==> src/rtl/alu_sequencer.sv <==
// Shares one ALU between N_REQ requesters: round-robin grant, one op in flight,
// valid/ready on both the request and the response side.
module alu_sequencer #(
  parameter int N_REQ   = 2,
  parameter int ALU_LAT = 1
) (
  input  logic                 i_clk,
  input  logic                 i_reset,
  input  logic [N_REQ-1:0]     i_req_valid,
  output logic [N_REQ-1:0]     o_req_ready,
  input  logic [8*N_REQ-1:0]   i_req_rd,
  input  logic [8*N_REQ-1:0]   i_req_ra,
  input  logic [5*N_REQ-1:0]   i_req_op,
  output logic [N_REQ-1:0]     o_rsp_valid,
  input  logic [N_REQ-1:0]     i_rsp_ready,
  output logic [7:0]           o_rsp_out,
  output logic                 o_rsp_cy,
  output logic                 o_rsp_zy,
  output logic                 o_en_alu,
  output logic [7:0]           o_RD,
  output logic [7:0]           o_RA,
  output logic [4:0]           o_aluop,
  input  logic [7:0]           i_alu_out,
  input  logic                 i_alu_cy,
  input  logic                 i_alu_zy,
  output logic                 o_busy,
  output logic [1:0]           o_dbg_state
);

  // Handshake rule on both sides: a transfer happens on a rising edge where
  // valid and ready are both high; the requester holds valid and data until then.

  localparam int IDX_W = (N_REQ > 1) ? $clog2(N_REQ) : 1;
  localparam int CNT_W = $clog2(ALU_LAT + 1);

  localparam logic [1:0] S_IDLE  = 2'd0;
  localparam logic [1:0] S_ISSUE = 2'd1;
  localparam logic [1:0] S_WAIT  = 2'd2;
  localparam logic [1:0] S_RESP  = 2'd3;

  logic [1:0]       state_q, state_d;
  logic [IDX_W-1:0] ptr_q, ptr_d;
  logic [IDX_W-1:0] grant_q, grant_d;
  logic [7:0]       rd_q, rd_d;
  logic [7:0]       ra_q, ra_d;
  logic [4:0]       op_q, op_d;
  logic [CNT_W-1:0] cnt_q, cnt_d;
  logic [7:0]       out_q, out_d;
  logic             cy_q, cy_d;
  logic             zy_q, zy_d;

  logic [IDX_W-1:0] scan_idx;
  logic [IDX_W-1:0] pick_idx;
  logic             pick_found;

  function automatic logic [IDX_W-1:0] wrap_inc(input logic [IDX_W-1:0] v);
    if (v == IDX_W'(N_REQ - 1)) return '0;
    return v + IDX_W'(1);
  endfunction

  // First valid requester in the order ptr, ptr+1, ... wrapping at N_REQ.
  always_comb begin
    pick_found = 1'b0;
    pick_idx   = '0;
    scan_idx   = ptr_q;
    for (int i = 0; i < N_REQ; i++) begin
      if (!pick_found && i_req_valid[scan_idx]) begin
        pick_found = 1'b1;
        pick_idx   = scan_idx;
      end
      scan_idx = wrap_inc(scan_idx);
    end
  end

  always_comb begin
    state_d = state_q;
    ptr_d   = ptr_q;
    grant_d = grant_q;
    rd_d    = rd_q;
    ra_d    = ra_q;
    op_d    = op_q;
    cnt_d   = cnt_q;
    out_d   = out_q;
    cy_d    = cy_q;
    zy_d    = zy_q;
    case (state_q)
      S_IDLE: begin
        if (pick_found) begin
          rd_d    = i_req_rd[8*pick_idx +: 8];
          ra_d    = i_req_ra[8*pick_idx +: 8];
          op_d    = i_req_op[5*pick_idx +: 5];
          grant_d = pick_idx;
          state_d = S_ISSUE;
        end
      end
      S_ISSUE: begin
        cnt_d   = CNT_W'(ALU_LAT);
        state_d = S_WAIT;
      end
      S_WAIT: begin
        // The ALU result is only guaranteed on the last wait cycle.
        if (cnt_q == CNT_W'(1)) begin
          out_d   = i_alu_out;
          cy_d    = i_alu_cy;
          zy_d    = i_alu_zy;
          state_d = S_RESP;
        end else begin
          cnt_d = cnt_q - CNT_W'(1);
        end
      end
      S_RESP: begin
        if (i_rsp_ready[grant_q]) begin
          ptr_d   = wrap_inc(grant_q);
          state_d = S_IDLE;
        end
      end
      default: state_d = S_IDLE;
    endcase
  end

  always_ff @(posedge i_clk) begin
    if (i_reset) begin
      state_q <= S_IDLE;
      ptr_q   <= '0;
      grant_q <= '0;
      rd_q    <= '0;
      ra_q    <= '0;
      op_q    <= '0;
      cnt_q   <= '0;
      out_q   <= '0;
      cy_q    <= 1'b0;
      zy_q    <= 1'b0;
    end else begin
      state_q <= state_d;
      ptr_q   <= ptr_d;
      grant_q <= grant_d;
      rd_q    <= rd_d;
      ra_q    <= ra_d;
      op_q    <= op_d;
      cnt_q   <= cnt_d;
      out_q   <= out_d;
      cy_q    <= cy_d;
      zy_q    <= zy_d;
    end
  end

  assign o_req_ready = (state_q == S_IDLE && pick_found) ? (N_REQ'(1) << pick_idx) : '0;
  assign o_rsp_valid = (state_q == S_RESP) ? (N_REQ'(1) << grant_q) : '0;
  assign o_rsp_out   = out_q;
  assign o_rsp_cy    = cy_q;
  assign o_rsp_zy    = zy_q;
  assign o_en_alu    = (state_q == S_ISSUE);
  assign o_RD        = rd_q;
  assign o_RA        = ra_q;
  assign o_aluop     = op_q;
  assign o_busy      = (state_q != S_IDLE);
  assign o_dbg_state = state_q;

endmodule

==> config.mk <==
export PLATFORM = ihp-sg13g2
export DESIGN_NAME = alu_sequencer
export DESIGN_NICKNAME = d
export VERILOG_FILES = /design/src/rtl/alu_sequencer.sv
export SDC_FILE = /design/constraint.sdc
export NUM_CORES = 1
export LEC_CHECK = 0
export BUFFER_PORTS_ARGS = -buffer_cell sg13g2_buf_2
export CAP_MARGIN = 20
export CORE_MARGIN = 25
export CORE_UTILIZATION = 49
export DETAILED_ROUTE_END_ITERATION = 6
export PLACE_DENSITY_LB_ADDON = 0.3
export SYNTH_ARGS = -nofsm -noshare
export SYNTH_HDL_FRONTEND = slang
export SYNTH_SLANG_ARGS = --single-unit
==> constraint.sdc <==
create_clock -name i_clk -period 2.27 [get_ports i_clk]
set_input_delay 0.1135 -clock i_clk [delete_from_list [all_inputs] [get_ports i_clk]]
set_output_delay 0.1135 -clock i_clk [all_outputs]
set_load 0.01 [all_outputs]
# Word level (Yosys, flattened, before mapping)
# Cells that the tools add are included.
# totals
reg_bits,36
inputBits,58
out_inout_bits,39
# classes
addsub,3
n_mul,1
n_lt_le_gt_ge,3
n_eq_ne,6
shift,5
muxes,26
n_reduce_logical,10
# ops
operator,n
16-bit by 5-bit indexed part select with 8-bit output,2
1-bit two-way mux,19
2-bit two-way mux,5
10-bit by 5-bit indexed part select with 5-bit output,1
2-bit case mux with 4 select lines,1
"1-bit by 2-bit less-than comparator with 1-bit output, second input constant",3
"2-bit inequality test, second input constant",3
2-bit AND reduction,3
"2-bit equality test, second input constant",2
"3-bit by 1-bit multiplier with 4-bit output, first input constant",1
2-bit nonzero test,2
"1-bit by 1-bit << shifter with 2-bit output, first input constant",2
3-bit AND reduction,1
"1-bit adder, second input constant",2
"2-bit by 1-bit equality test with 1-bit output, second input constant",1
1-bit logical AND,2
2-bit logical NOT,1
1-bit case mux with 2 select lines,1
1-bit logical NOT,1
"1-bit subtractor, second input constant",1

# Logic depth before layout (Yosys ltp)
# Gate-level depths: netlist of run 1.
# logic_depth
depth_word,8
mapped_depth,7
ltp_nobuf,5

# Worst setup path before layout of run 1
# OpenSTA, ideal clock, no wires.
# synth_path
path_kind,flip-flop to flip-flop
start,register state_q[1] (netlist: o_dbg_state[1])
end,register ra_q[6] (netlist: o_RA[6])
setup_ns,0.126
t_arrival_ns,0.797
required_time_ns,2.144
path_slack_ns,1.347
path_stages_with_launch,8
n_path_buf,3
synth_period_minus_slack_ns,0.923
path_cell_list,dfrbpq_1 -> buf_8 -> nor2_2 -> and3_1 -> buf_8 -> buf_16 -> a22oi_1 -> a21oi_1
# synth_via
elab_chain_len,2
# synth_lines
element,line_no,rtl
"start, declared",41,"logic [1:0] state_q, state_d;"
"start signal, assigned",134,state_q <= state_d;
2-bit logical NOT,86,case (state_q)
2-bit AND reduction (no source line),-,
"end signal, assigned",138,ra_q <= ra_d;
"end, declared",45,"logic [7:0] ra_q, ra_d;"
# No other way between the ends.
# A chain may end at the register's enable or synchronous reset.

# Worst setup path after layout of run 1
# layout_path
start,register state_q[0] (netlist: o_dbg_state[0])
end,output port o_req_ready[1]
# layout_via
elab_chain_len,3
# layout_lines
element,line_no,rtl
2-bit logical NOT,147,assign o_req_ready = (state_q == S_IDLE && pick_found) ? (N_REQ'(1) << pick_idx) : '0;
1-bit logical AND,147,
2-bit two-way mux,147,
"end, declared",10,"output logic [N_REQ-1:0] o_req_ready,"
# No other way between the ends.

==> summary.txt, run 1 <==
Clocking
  – Reg clk slew, reported paths: 0.04 ns
  – Clock Sink Count: 36
  – Root Driver: buf_4
  – CTS tree: built
  – CTS H-tree lvls: 3
  – Post-CTS Setup Inserts: 0
  – PostCTS Resize Cnt: 0
  – CTS Buf Count: 9
  – Skew-Pair Late Insertion Delay: 0.22 ns
  – CTS max path bufs: 2
  – # hold bufs at CTS: 0

Place
  – Placed cells: 317
  – Dpl hpwl: 6.839 mm
  – Final GP Congestion: 0.5204
  – PortBufs: 96

STA
  – Unrepaired setup endpoints after global routing: false
  – Minimum clock period: 1.211 ns
  – Max-fanout violation count: 0
  – Slew @ Worst Pin: 0.1720 ns
  – Final setup vio count: 0
  – Max-slew violations: 0
  – Final worst-path cycle share: 53.34%
  – Achievable Freq: 0.8259 GHz
  – Slew Limit Headroom: 93.14%
  – Skew final: 0.002054 ns
  – Hold Vio Cnt, Final: 0
  – Setup TNS: 0 ns

Run status
  – Status: complete, no violations

Global routing
  – Gr usage total: 6.497%
  – Overflow after GRT: 0
  – First-pass GRT wire length: 12.10 mm
  – Antenna violations before repair: 0
  – Largest net degree at the start of global routing: 9
  – Vias in the first global route: 1785

Final layout
  – Final nets: 386
  – Area Overhead vs Synth: 36.30%
  – Share of layout cells above drive strength 1: 32.73%
  – N_diodes: 0
  – Fillers: 308
  – Most frequent cells in the layout: buf_2, nand2_1, a21oi_1, dfrbpq_1, tiehi
  – Commonest non-fill, non-tap cell in the layout: buf_2
  – Final Non-Filler Cells: 330

Logic synthesis
  – Mapped Area: 3184 um^2
  – Synth cell types: 22
  – Synthesis Warnings: 1
  – Post-synthesis register bit count: 36
  – Predominant post-synthesis flop cell: dfrbpq_1
  – Synth Instances: 185
  – Syn Area/Cell: 17.21 um^2
  – Post-synthesis sequential area ratio: 55.40%

Setup path
  – Crit path DAT: 1.10 ns
  – Worst Setup SP: o_dbg_state[0]
  – CP Max Fanout: 8
  – Reg2reg setup slack: 1.17 ns
  – Critical path class: flop to primary output
  – Reg2reg path depth: 6
  – CP Capture Point: o_req_ready[1]
  – R2R Path End: o_rsp_out[2]
  – Req. time, crit path: 2.16 ns
  – Worst Setup Start Kind: flop
  – Critical Path Sink Type: primary output
  – R2r startpoint: o_dbg_state[1]

Die
  – Initial Util: 52.54%
  – Die W: 130.6 um
  – IO Pins: 97
  – Die H: 130.6 um
  – Core area: 6060 um^2
  – Die area: 17060 um^2
  – Row cnt: 20
  – Tapcells: 0

Routing
  – Via density: 5.045
  – Drt drc: 0
  – Starting DRT DRC Count: 63
  – First-pass detailed-route iteration total: 4
  – Final ANT Viol Nets: 0
  – Post-DR wirelength/cell: 24.69 um
  – Detailed Route WL: 8.148 mm
  – Vias: 1665

Power and ir drop
  – Power per cell area: 344.2 nW/um^2
  – Total Power: 1.494 mW
  – VDD IR max: 2.950 mV
  – Lkg Pwr: 128.0 nW

Min path
  – Type of the most critical hold path: primary input to flop

Job
  – MaxCap Viol Count: 0
-- synthesized netlist by cell type, types with 2 or more instances --
| master | number | area, um^2 |
|---|---|---|
| a21o_1 | 4 | 50.80 |
| a21oi_1 | 37 | 335.7 |
| a22oi_1 | 17 | 184.4 |
| and3_1 | 3 | 38.10 |
| buf_1 | 5 | 36.29 |
| buf_8 | 5 | 117.9 |
| dfrbpq_1 | 36 | 1764 |
| inv_1 | 5 | 27.22 |
| nand2_1 | 41 | 297.6 |
| nand2b_1 | 2 | 18.14 |
| nand3_1 | 2 | 18.14 |
| nor2_1 | 7 | 50.80 |
| nor2_2 | 2 | 21.77 |
| nor2b_1 | 2 | 18.14 |
| o21ai_1 | 10 | 90.72 |
-- logic make-up after synthesis --
logic type      Yosys count  share of synthesized area (%)
flops                    36                          55.40
compound gates           68                          20.78
simple gates             62                          15.73
buf+inv                  18                          7.865
other cells               1                         0.2280
-- how the worst min path moves through the flow --
stage / start / endpoint / cells past startpoint
CTS: i_reset / o_rsp_out[0] / 2
global placement: i_reset / o_rsp_out[0] / 2
global route: i_reset / o_rsp_out[0] / 2
floorplan: i_req_ra[0] / o_RA[0] / 2
finish: i_reset / o_rsp_out[4] / 2
detailed placement: i_reset / o_rsp_out[0] / 2
-- power breakdown --
| group | internal, mW | switching (mW) |
|---|---|---|
| sequential | 0.936 | 0.0230 |
| clock | 0.150 | 0.147 |
| combinational | 0.104 | 0.134 |
| total | 1.19 | 0.304 |
-- worst max-delay path: stages (launching register included) --
cell and delay (ns):
dfrbpq_1 0.23, nor2_2 0.13, and3_1 0.21, buf_1 0.19, buf_2 0.13
-- metrics by stage --
| stage | worst slack (ns) | hold WS, ns | area, um^2 | util, % |
|---|---|---|---|---|
| after floorplan | 1.347 | 0.2193 | 3438 | - |
| after global placement | 1.216 | 0.2502 | 4188 | 69.10 |
| after detailed placement | 1.192 | 0.2525 | 4188 | 69.10 |
| after CTS | 1.040 | 0.01348 | 4340 | 71.62 |
| after global routing | 0.9457 | 0.006831 | 4340 | 71.62 |
| final | 1.059 | 0.02387 | 4340 | 71.62 |
-- registers in the layout (all words and copies together) (netlist names) --
name and cells:
o_RA 8, o_RD 8, o_rsp_out 8, o_aluop 5
o_dbg_state 2, cnt_q 1, grant_q 1, o_rsp_cy 1
o_rsp_zy 1, ptr_q 1
-- cell type report --
| type | instances | area, um^2 | share of cell area (%) |
|---|---|---|---|
| Tie cell | 36 | 261.3 | 6.020 |
| Clock buffer | 9 | 130.6 | 3.010 |
| Multi-Input combinational cell | 130 | 1163 | 26.80 |
| Sequential cell | 36 | 1764 | 40.64 |
| Clock inverter | 4 | 21.77 | 0.5017 |
| Inverter | 5 | 27.22 | 0.6271 |
| Timing Repair Buffer | 110 | 972.5 | 22.41 |
-- layer usage --
| layer | track usage [%] | share of wire, % | routed length (um) | vias up |
|---|---|---|---|---|
| Metal1 | - | - | - | 918 |
| Metal2 | 16.96 | 56 | 4552 | 727 |
| Metal3 | 9.835 | 43 | 3509 | 20 |
| Metal4 | 0 | 1.1 | 86 | 0 |
| Metal5 | 0 | 0 | 0 | - |
Power figures use the tool's default switching activity.
==> run 2, diff against run 1 <==
ABC_AREA = 1   (was unset)
CORE_UTILIZATION = 48   (was 49)
clock period = 1.3 ns   (was 2.27 ns; I/O delays follow)
==> summary.txt, run 2 <==
Run status
  – Status: complete, no violations

Routing
  – Via density: 4.705
  – Starting DRT DRC Count: 176
  – Drt drc: 0
  – First-pass detailed-route iteration total: 4
  – Post-DR wirelength/cell: 21.64 um
  – Vias: 1901
  – Final ANT Viol Nets: 0
  – Detailed Route WL: 8.742 mm

Setup path
  – Crit path buffers/inverters: 2
  – CP max-delay cell: buf_1
  – Worst Setup Start Kind: flop
  – CP top delay family: buffers and inverters
  – Crit path DAT: 1.19 ns
  – Max incr delay on CP: 0.24 ns
  – CP most frequent cell: nor2_1
  – Crit-path cells: inv_1 > a21oi_1 > buf_1 > nand3_1 > nand2_1 > nor2_1 > nor2_1
  – Critical Path Sink Type: flop
  – Req. time, crit path: 1.40 ns
  – CP Max Fanout: 8
  – Critical path class: flop to flop

Die
  – Core area: 6985 um^2
  – Die W: 134.7 um
  – IO Pins: 97
  – Die H: 134.7 um
  – Row cnt: 22
  – Initial Util: 49.35%
  – Die area: 18160 um^2
  – Tapcells: 0

STA
  – Hold Vio Cnt, Final: 0
  – Unrepaired setup endpoints after global routing: false
  – Skew final: 0.004560 ns
  – Setup TNS: 0 ns
  – Final setup vio count: 0
  – Final worst-path cycle share: 83.93%
  – Max-slew violations: 0
  – Slew @ Worst Pin: 0.2984 ns
  – Minimum clock period: 1.091 ns
  – Achievable Freq: 0.9165 GHz
  – Slew Limit Headroom: 88.10%
  – Max-fanout violation count: 0

Global routing
  – Gr usage total: 6.640%
  – Overflow after GRT: 0
  – First-pass GRT wire length: 12.86 mm
  – Largest net degree at the start of global routing: 9
  – Vias in the first global route: 1999
  – Antenna violations before repair: 0

Logic synthesis
  – Mapped Area: 3447 um^2
  – Post-synthesis register bit count: 36
  – Most common cell in the netlist: nand2_1
  – Largest area contributor in the netlist: dfrbpq_1
  – Synthesis Warnings: 1
  – Largest cells by area after synthesis: dfrbpq_1, nand2_1, nor2_1
  – Syn Area/Cell: 14.19 um^2
  – Top cell type's share of synthesized area: 51.16%
  – Post-synthesis sequential area ratio: 51.16%
  – Commonest cells in the netlist: nand2_1, dfrbpq_1, nor2_1
  – Synth Instances: 243
  – Predominant post-synthesis flop cell: dfrbpq_1
  – Synth cell types: 20

Final layout
  – Fillers: 368
  – N_diodes: 0
  – Final Non-Filler Cells: 404
  – Fin area: 4939 um^2
  – Area Overhead vs Synth: 43.26%
  – Share of layout cells above drive strength 1: 30.20%
  – Final nets: 460
  – Multi-input gate area in the final layout: 1453 um^2
  – Sequential cell area: 1764 um^2
  – Commonest non-fill, non-tap cell in the layout: buf_2
  – Most frequent cells in the layout: buf_2, nand2_1, dfrbpq_1, tiehi, nor2_1

Clocking
  – Post-CTS Setup Inserts: 0
  – CTS Buf Count: 9
  – Skew-Pair Late Insertion Delay: 0.22 ns
  – CTS H-tree lvls: 3
  – Clock Sink Count: 36
  – Reg clk slew, reported paths: 0.04 ns
  – # hold bufs at CTS: 6
  – PostCTS Resize Cnt: 0
  – CTS max path bufs: 2
  – Root Driver: buf_4
  – CTS tree: built

Min path
  – Type of the most critical hold path: primary input to flop

Place
  – Dpl hpwl: 7.159 mm
  – Dpl cell area: 4607 um^2
  – Final GP Congestion: 0.5350
  – Placed cells: 380
  – PortBufs: 96

Job
  – MaxCap Viol Count: 0

Power and ir drop
  – Total Power: 2.722 mW
  – VDD IR max: 14.11 mV
  – Power per cell area: 551.1 nW/um^2
  – Lkg Pwr: 155.3 nW
-- run 2: cell types whose count changed after synthesis, moves of 5 or more --
| cell | delta |
|---|---|
| nor2_1 | +26 |
| nand3_1 | +23 |
| a22oi_1 | -17 |
| inv_1 | +15 |
| a21oi_1 | -14 |
| nand2_1 | +11 |
| nor2b_2 | +9 |
| buf_8 | -5 |
-- run 2: through the flow --
stage          worst slack (ns)  util [%]  hold slack, ns
2_1_floorplan            0.2651         -          0.1637
5_1_grt                 0.09665     70.70         0.01920
4_1_cts                  0.2184     69.53       0.0008225
3_3_place_gp             0.2723     65.95          0.2320
6_report                 0.2089     70.70         0.03466
3_5_place_dp             0.2330     65.95          0.2339
-- run 2: routing by layer --
layer / vias up / global-route usage [%] / wire (um)
Metal1: 1080 / - / -
Metal2: 805 / 16.37 / 4809
Metal3: 16 / 10.82 / 3803
Metal4: 0 / 0 / 129
Metal5: - / 0 / 0
-- run 2: path summary, 6_finish.rpt --
path                        from          to  slack (ns)  cells past startpoint
setup / recovery           ptr_q     o_RD[3]        0.21                      7
hold / removal    i_rsp_ready[0]       ptr_q        0.03                      3
hold reg to reg       o_aluop[4]  o_aluop[4]        0.30                      2
setup reg to reg           ptr_q     o_RD[3]        0.21                      7
-- run 2: power breakdown --
part	internal (mW)	switching (mW)
clock	0.263	0.260
sequential	1.64	0.0383
combinational	0.236	0.285
-- run 2: cells by family (layout without fill, tap and decap cells) --
group,count (synthesis),in the layout,synth area share (%)
compound gates,34,34,8.947
buf+inv,34,160,6.474
flops,36,36,51.16
other cells,1,36,0.2105
simple gates,138,138,33.21
-- run 2: cell type report --
class / instances / share of cell area [%]
sequential: 36 / 35.71
tie: 36 / 5.290
inverter: 22 / 2.498
clock inverter: 4 / 0.4409
timing repair buffer: 125 / 23.99
multi-input combinational: 172 / 29.43
clock buffer: 9 / 2.645
-- run 2: worst register-to-register path, delay by kind of cell, from the launching register on --
kind	cells	stage delay [ns]
buffers and inverters	2	0.28
DFF	1	0.19
AOI/OAI and AO/OA	1	0.23
and+or+nand+nor	4	0.27
==> run 3, diff against run 2 <==
clock period = 1.1 ns   (was 1.3 ns; I/O delays follow)
==> summary.txt, run 3 (synthesized netlist as in run 2, its figures left out) <==
Run status
  – Status: complete, no violations

Power and ir drop
  – Power per cell area: 649.8 nW/um^2
  – Net Sw Frac: 21.46%
  – Net load switching power: 0.6952 mW
  – Lkg Pwr: 152.7 nW
  – Flop pwr share: 61.3%
  – VDD IR max: 15.65 mV
  – Combinational power share: 19.9%
  – Internal power: 2.545 mW
  – Clock share of power: 18.8%

Global routing
  – Largest net degree at the start of global routing: 9
  – Gr usage total: 6.646%
  – Grt Metal3 use: 10.24%
  – Antenna violations before repair: 0
  – First-pass GRT wire length: 12.95 mm
  – Overflow after GRT: 0
  – Grt Metal2 use: 17.14%
  – Metal4 Resource Use GR: 0%
  – Global routing's busiest layer: Metal2
  – Vias in the first global route: 2030

Setup path
  – Crit-path cells: nor2_2 > inv_2 > nor2_2 > inv_2 > buf_1 > nand2_1 > nand2_1 > nor2_1 > nor2_1
  – CP max-delay cell: dfrbpq_1
  – Worst Setup SP: o_dbg_state[1]
  – Worst Setup Start Kind: flop
  – CP Capture Point: o_RA[3]
  – Crit path DAT: 1.12 ns
  – Req. time, crit path: 1.21 ns
  – Critical Path Sink Type: flop
  – CP Max Fanout: 6
  – R2r startpoint: o_dbg_state[1]
  – Critical path class: flop to flop
  – Reg2reg path depth: 9
  – Reg2reg setup slack: 0.09 ns
  – R2R Path End: o_RA[3]
  – Max incr delay on CP: 0.22 ns

STA
  – Slew @ Worst Pin: 0.1750 ns
  – Max-fanout violation count: 0
  – Slew Limit Headroom: 93.02%
  – Final worst-path cycle share: 92.00%
  – Setup TNS: 0 ns
  – Max-slew violations: 0
  – Final setup vio count: 0
  – Achievable Freq: 0.9881 GHz
  – Minimum clock period: 1.012 ns
  – Hold Vio Cnt, Final: 0
  – Skew final: 0.002753 ns

Min path
  – Type of the most critical hold path: primary input to flop

Routing
  – Starting DRT DRC Count: 88
  – Drt drc: 0
  – Vias: 1963
  – Final ANT Viol Nets: 0
  – Post-DR wirelength/cell: 21.90 um
  – Via density: 4.811
  – Detailed Route WL: 8.936 mm
  – First-pass detailed-route iteration total: 4

Clocking
  – Skew-Pair Late Insertion Delay: 0.22 ns
  – Reg clk slew, reported paths: 0.04 ns
  – Root Driver: buf_4
  – CTS Buf Count: 9
  – Clock Sink Count: 36
  – CTS tree: built
  – CTS max path bufs: 2
  – CTS H-tree lvls: 3

Die
  – Row cnt: 22
  – IO Pins: 97
  – Tapcells: 0
  – Initial Util: 49.35%
  – Die W: 134.7 um
  – Die area: 18160 um^2
  – Core area: 6985 um^2
  – Die H: 134.7 um

Final layout
  – Share of layout cells above drive strength 1: 31.13%
  – Final Non-Filler Cells: 408
  – Commonest non-fill, non-tap cell in the layout: buf_2
  – Final nets: 464
  – Most frequent cells in the layout: buf_2, nand2_1, dfrbpq_1, tiehi, nor2_1
  – Area Overhead vs Synth: 44.63%
  – N_diodes: 0
  – Fin util: 71.38%

Place
  – PortBufs: 96
  – Final GP Congestion: 0.5326
  – Dpl hpwl: 7.169 mm
  – Placed cells: 380

Job
  – MaxCap Viol Count: 0
-- run 3: timing repair --
item                                    CTS  global route
endpoints found under the hold margin    11             1
setup buffers                             0             4
resized for setup                         0             7
hold buffers                             10             1
endpoints found under the setup margin    0            10
-- run 3: how the worst min path moves through the flow --
stage | cells past startpoint | slack [ns] | to | from
finish | 3 | 0.03 | ptr_q | i_rsp_ready[0]
global route | 3 | 0.02 | ptr_q | i_rsp_ready[0]
CTS | 3 | 0.002 | o_rsp_out[0] | i_alu_out[0]
detailed placement | 3 | 0.22 | o_rsp_out[7] | i_alu_out[7]
global placement | 3 | 0.22 | o_rsp_out[4] | i_alu_out[4]
floorplan | 2 | 0.15 | o_rsp_out[0] | i_alu_out[0]
-- run 3: worst max-delay path, delay by kind of cell, from the launching register on --
kind / cells / cell delay (ns)
simple gates: 6 / 0.42
flops: 1 / 0.22
buf+inv: 3 / 0.26
-- run 3: layout make-up --
class / count / area (um^2)
clock buffer: 9 / 130.6
clock inverter: 4 / 21.77
fill: 354 / 1999
inverter: 22 / 123.4
multi-input combinational: 172 / 1459
sequential: 36 / 1764
tie: 36 / 261.3
timing repair buffer: 129 / 1227
-- run 3: power by group through the flow --
stage	Clock, mW	Sequential (mW)	Combinational, mW
CTS	0.628	1.99	0.619
floorplan	0	2.02	0.306
detailed placement	0	2.01	0.596
global placement	0	2.00	0.583
finish	0.610	1.99	0.643
global route	0.694	1.99	0.715
-- run 3: layer usage --
metal,part of all wire [%],wire (um),vias to the layer above
Metal5,0,0,-
Metal4,1.8,159,0
Metal3,43,3799,32
Metal2,56,4977,846
Metal1,-,-,1085
-- run 3: per-stage QoR --
| step | total power, mW | hold WS [ns] | instance area [um^2] | setup slack [ns] |
|---|---|---|---|---|
| finish | 3.240 | 0.02610 | 4986 | 0.08798 |
| global route | 3.403 | 0.02038 | 4986 | -0.01310 |
| CTS | 3.234 | 0.002211 | 4921 | 0.02639 |
| detailed placement | 2.603 | 0.2231 | 4605 | 0.04268 |
| global placement | 2.585 | 0.2185 | 4605 | 0.1077 |
| floorplan | 2.329 | 0.1537 | 3701 | 0.06508 |
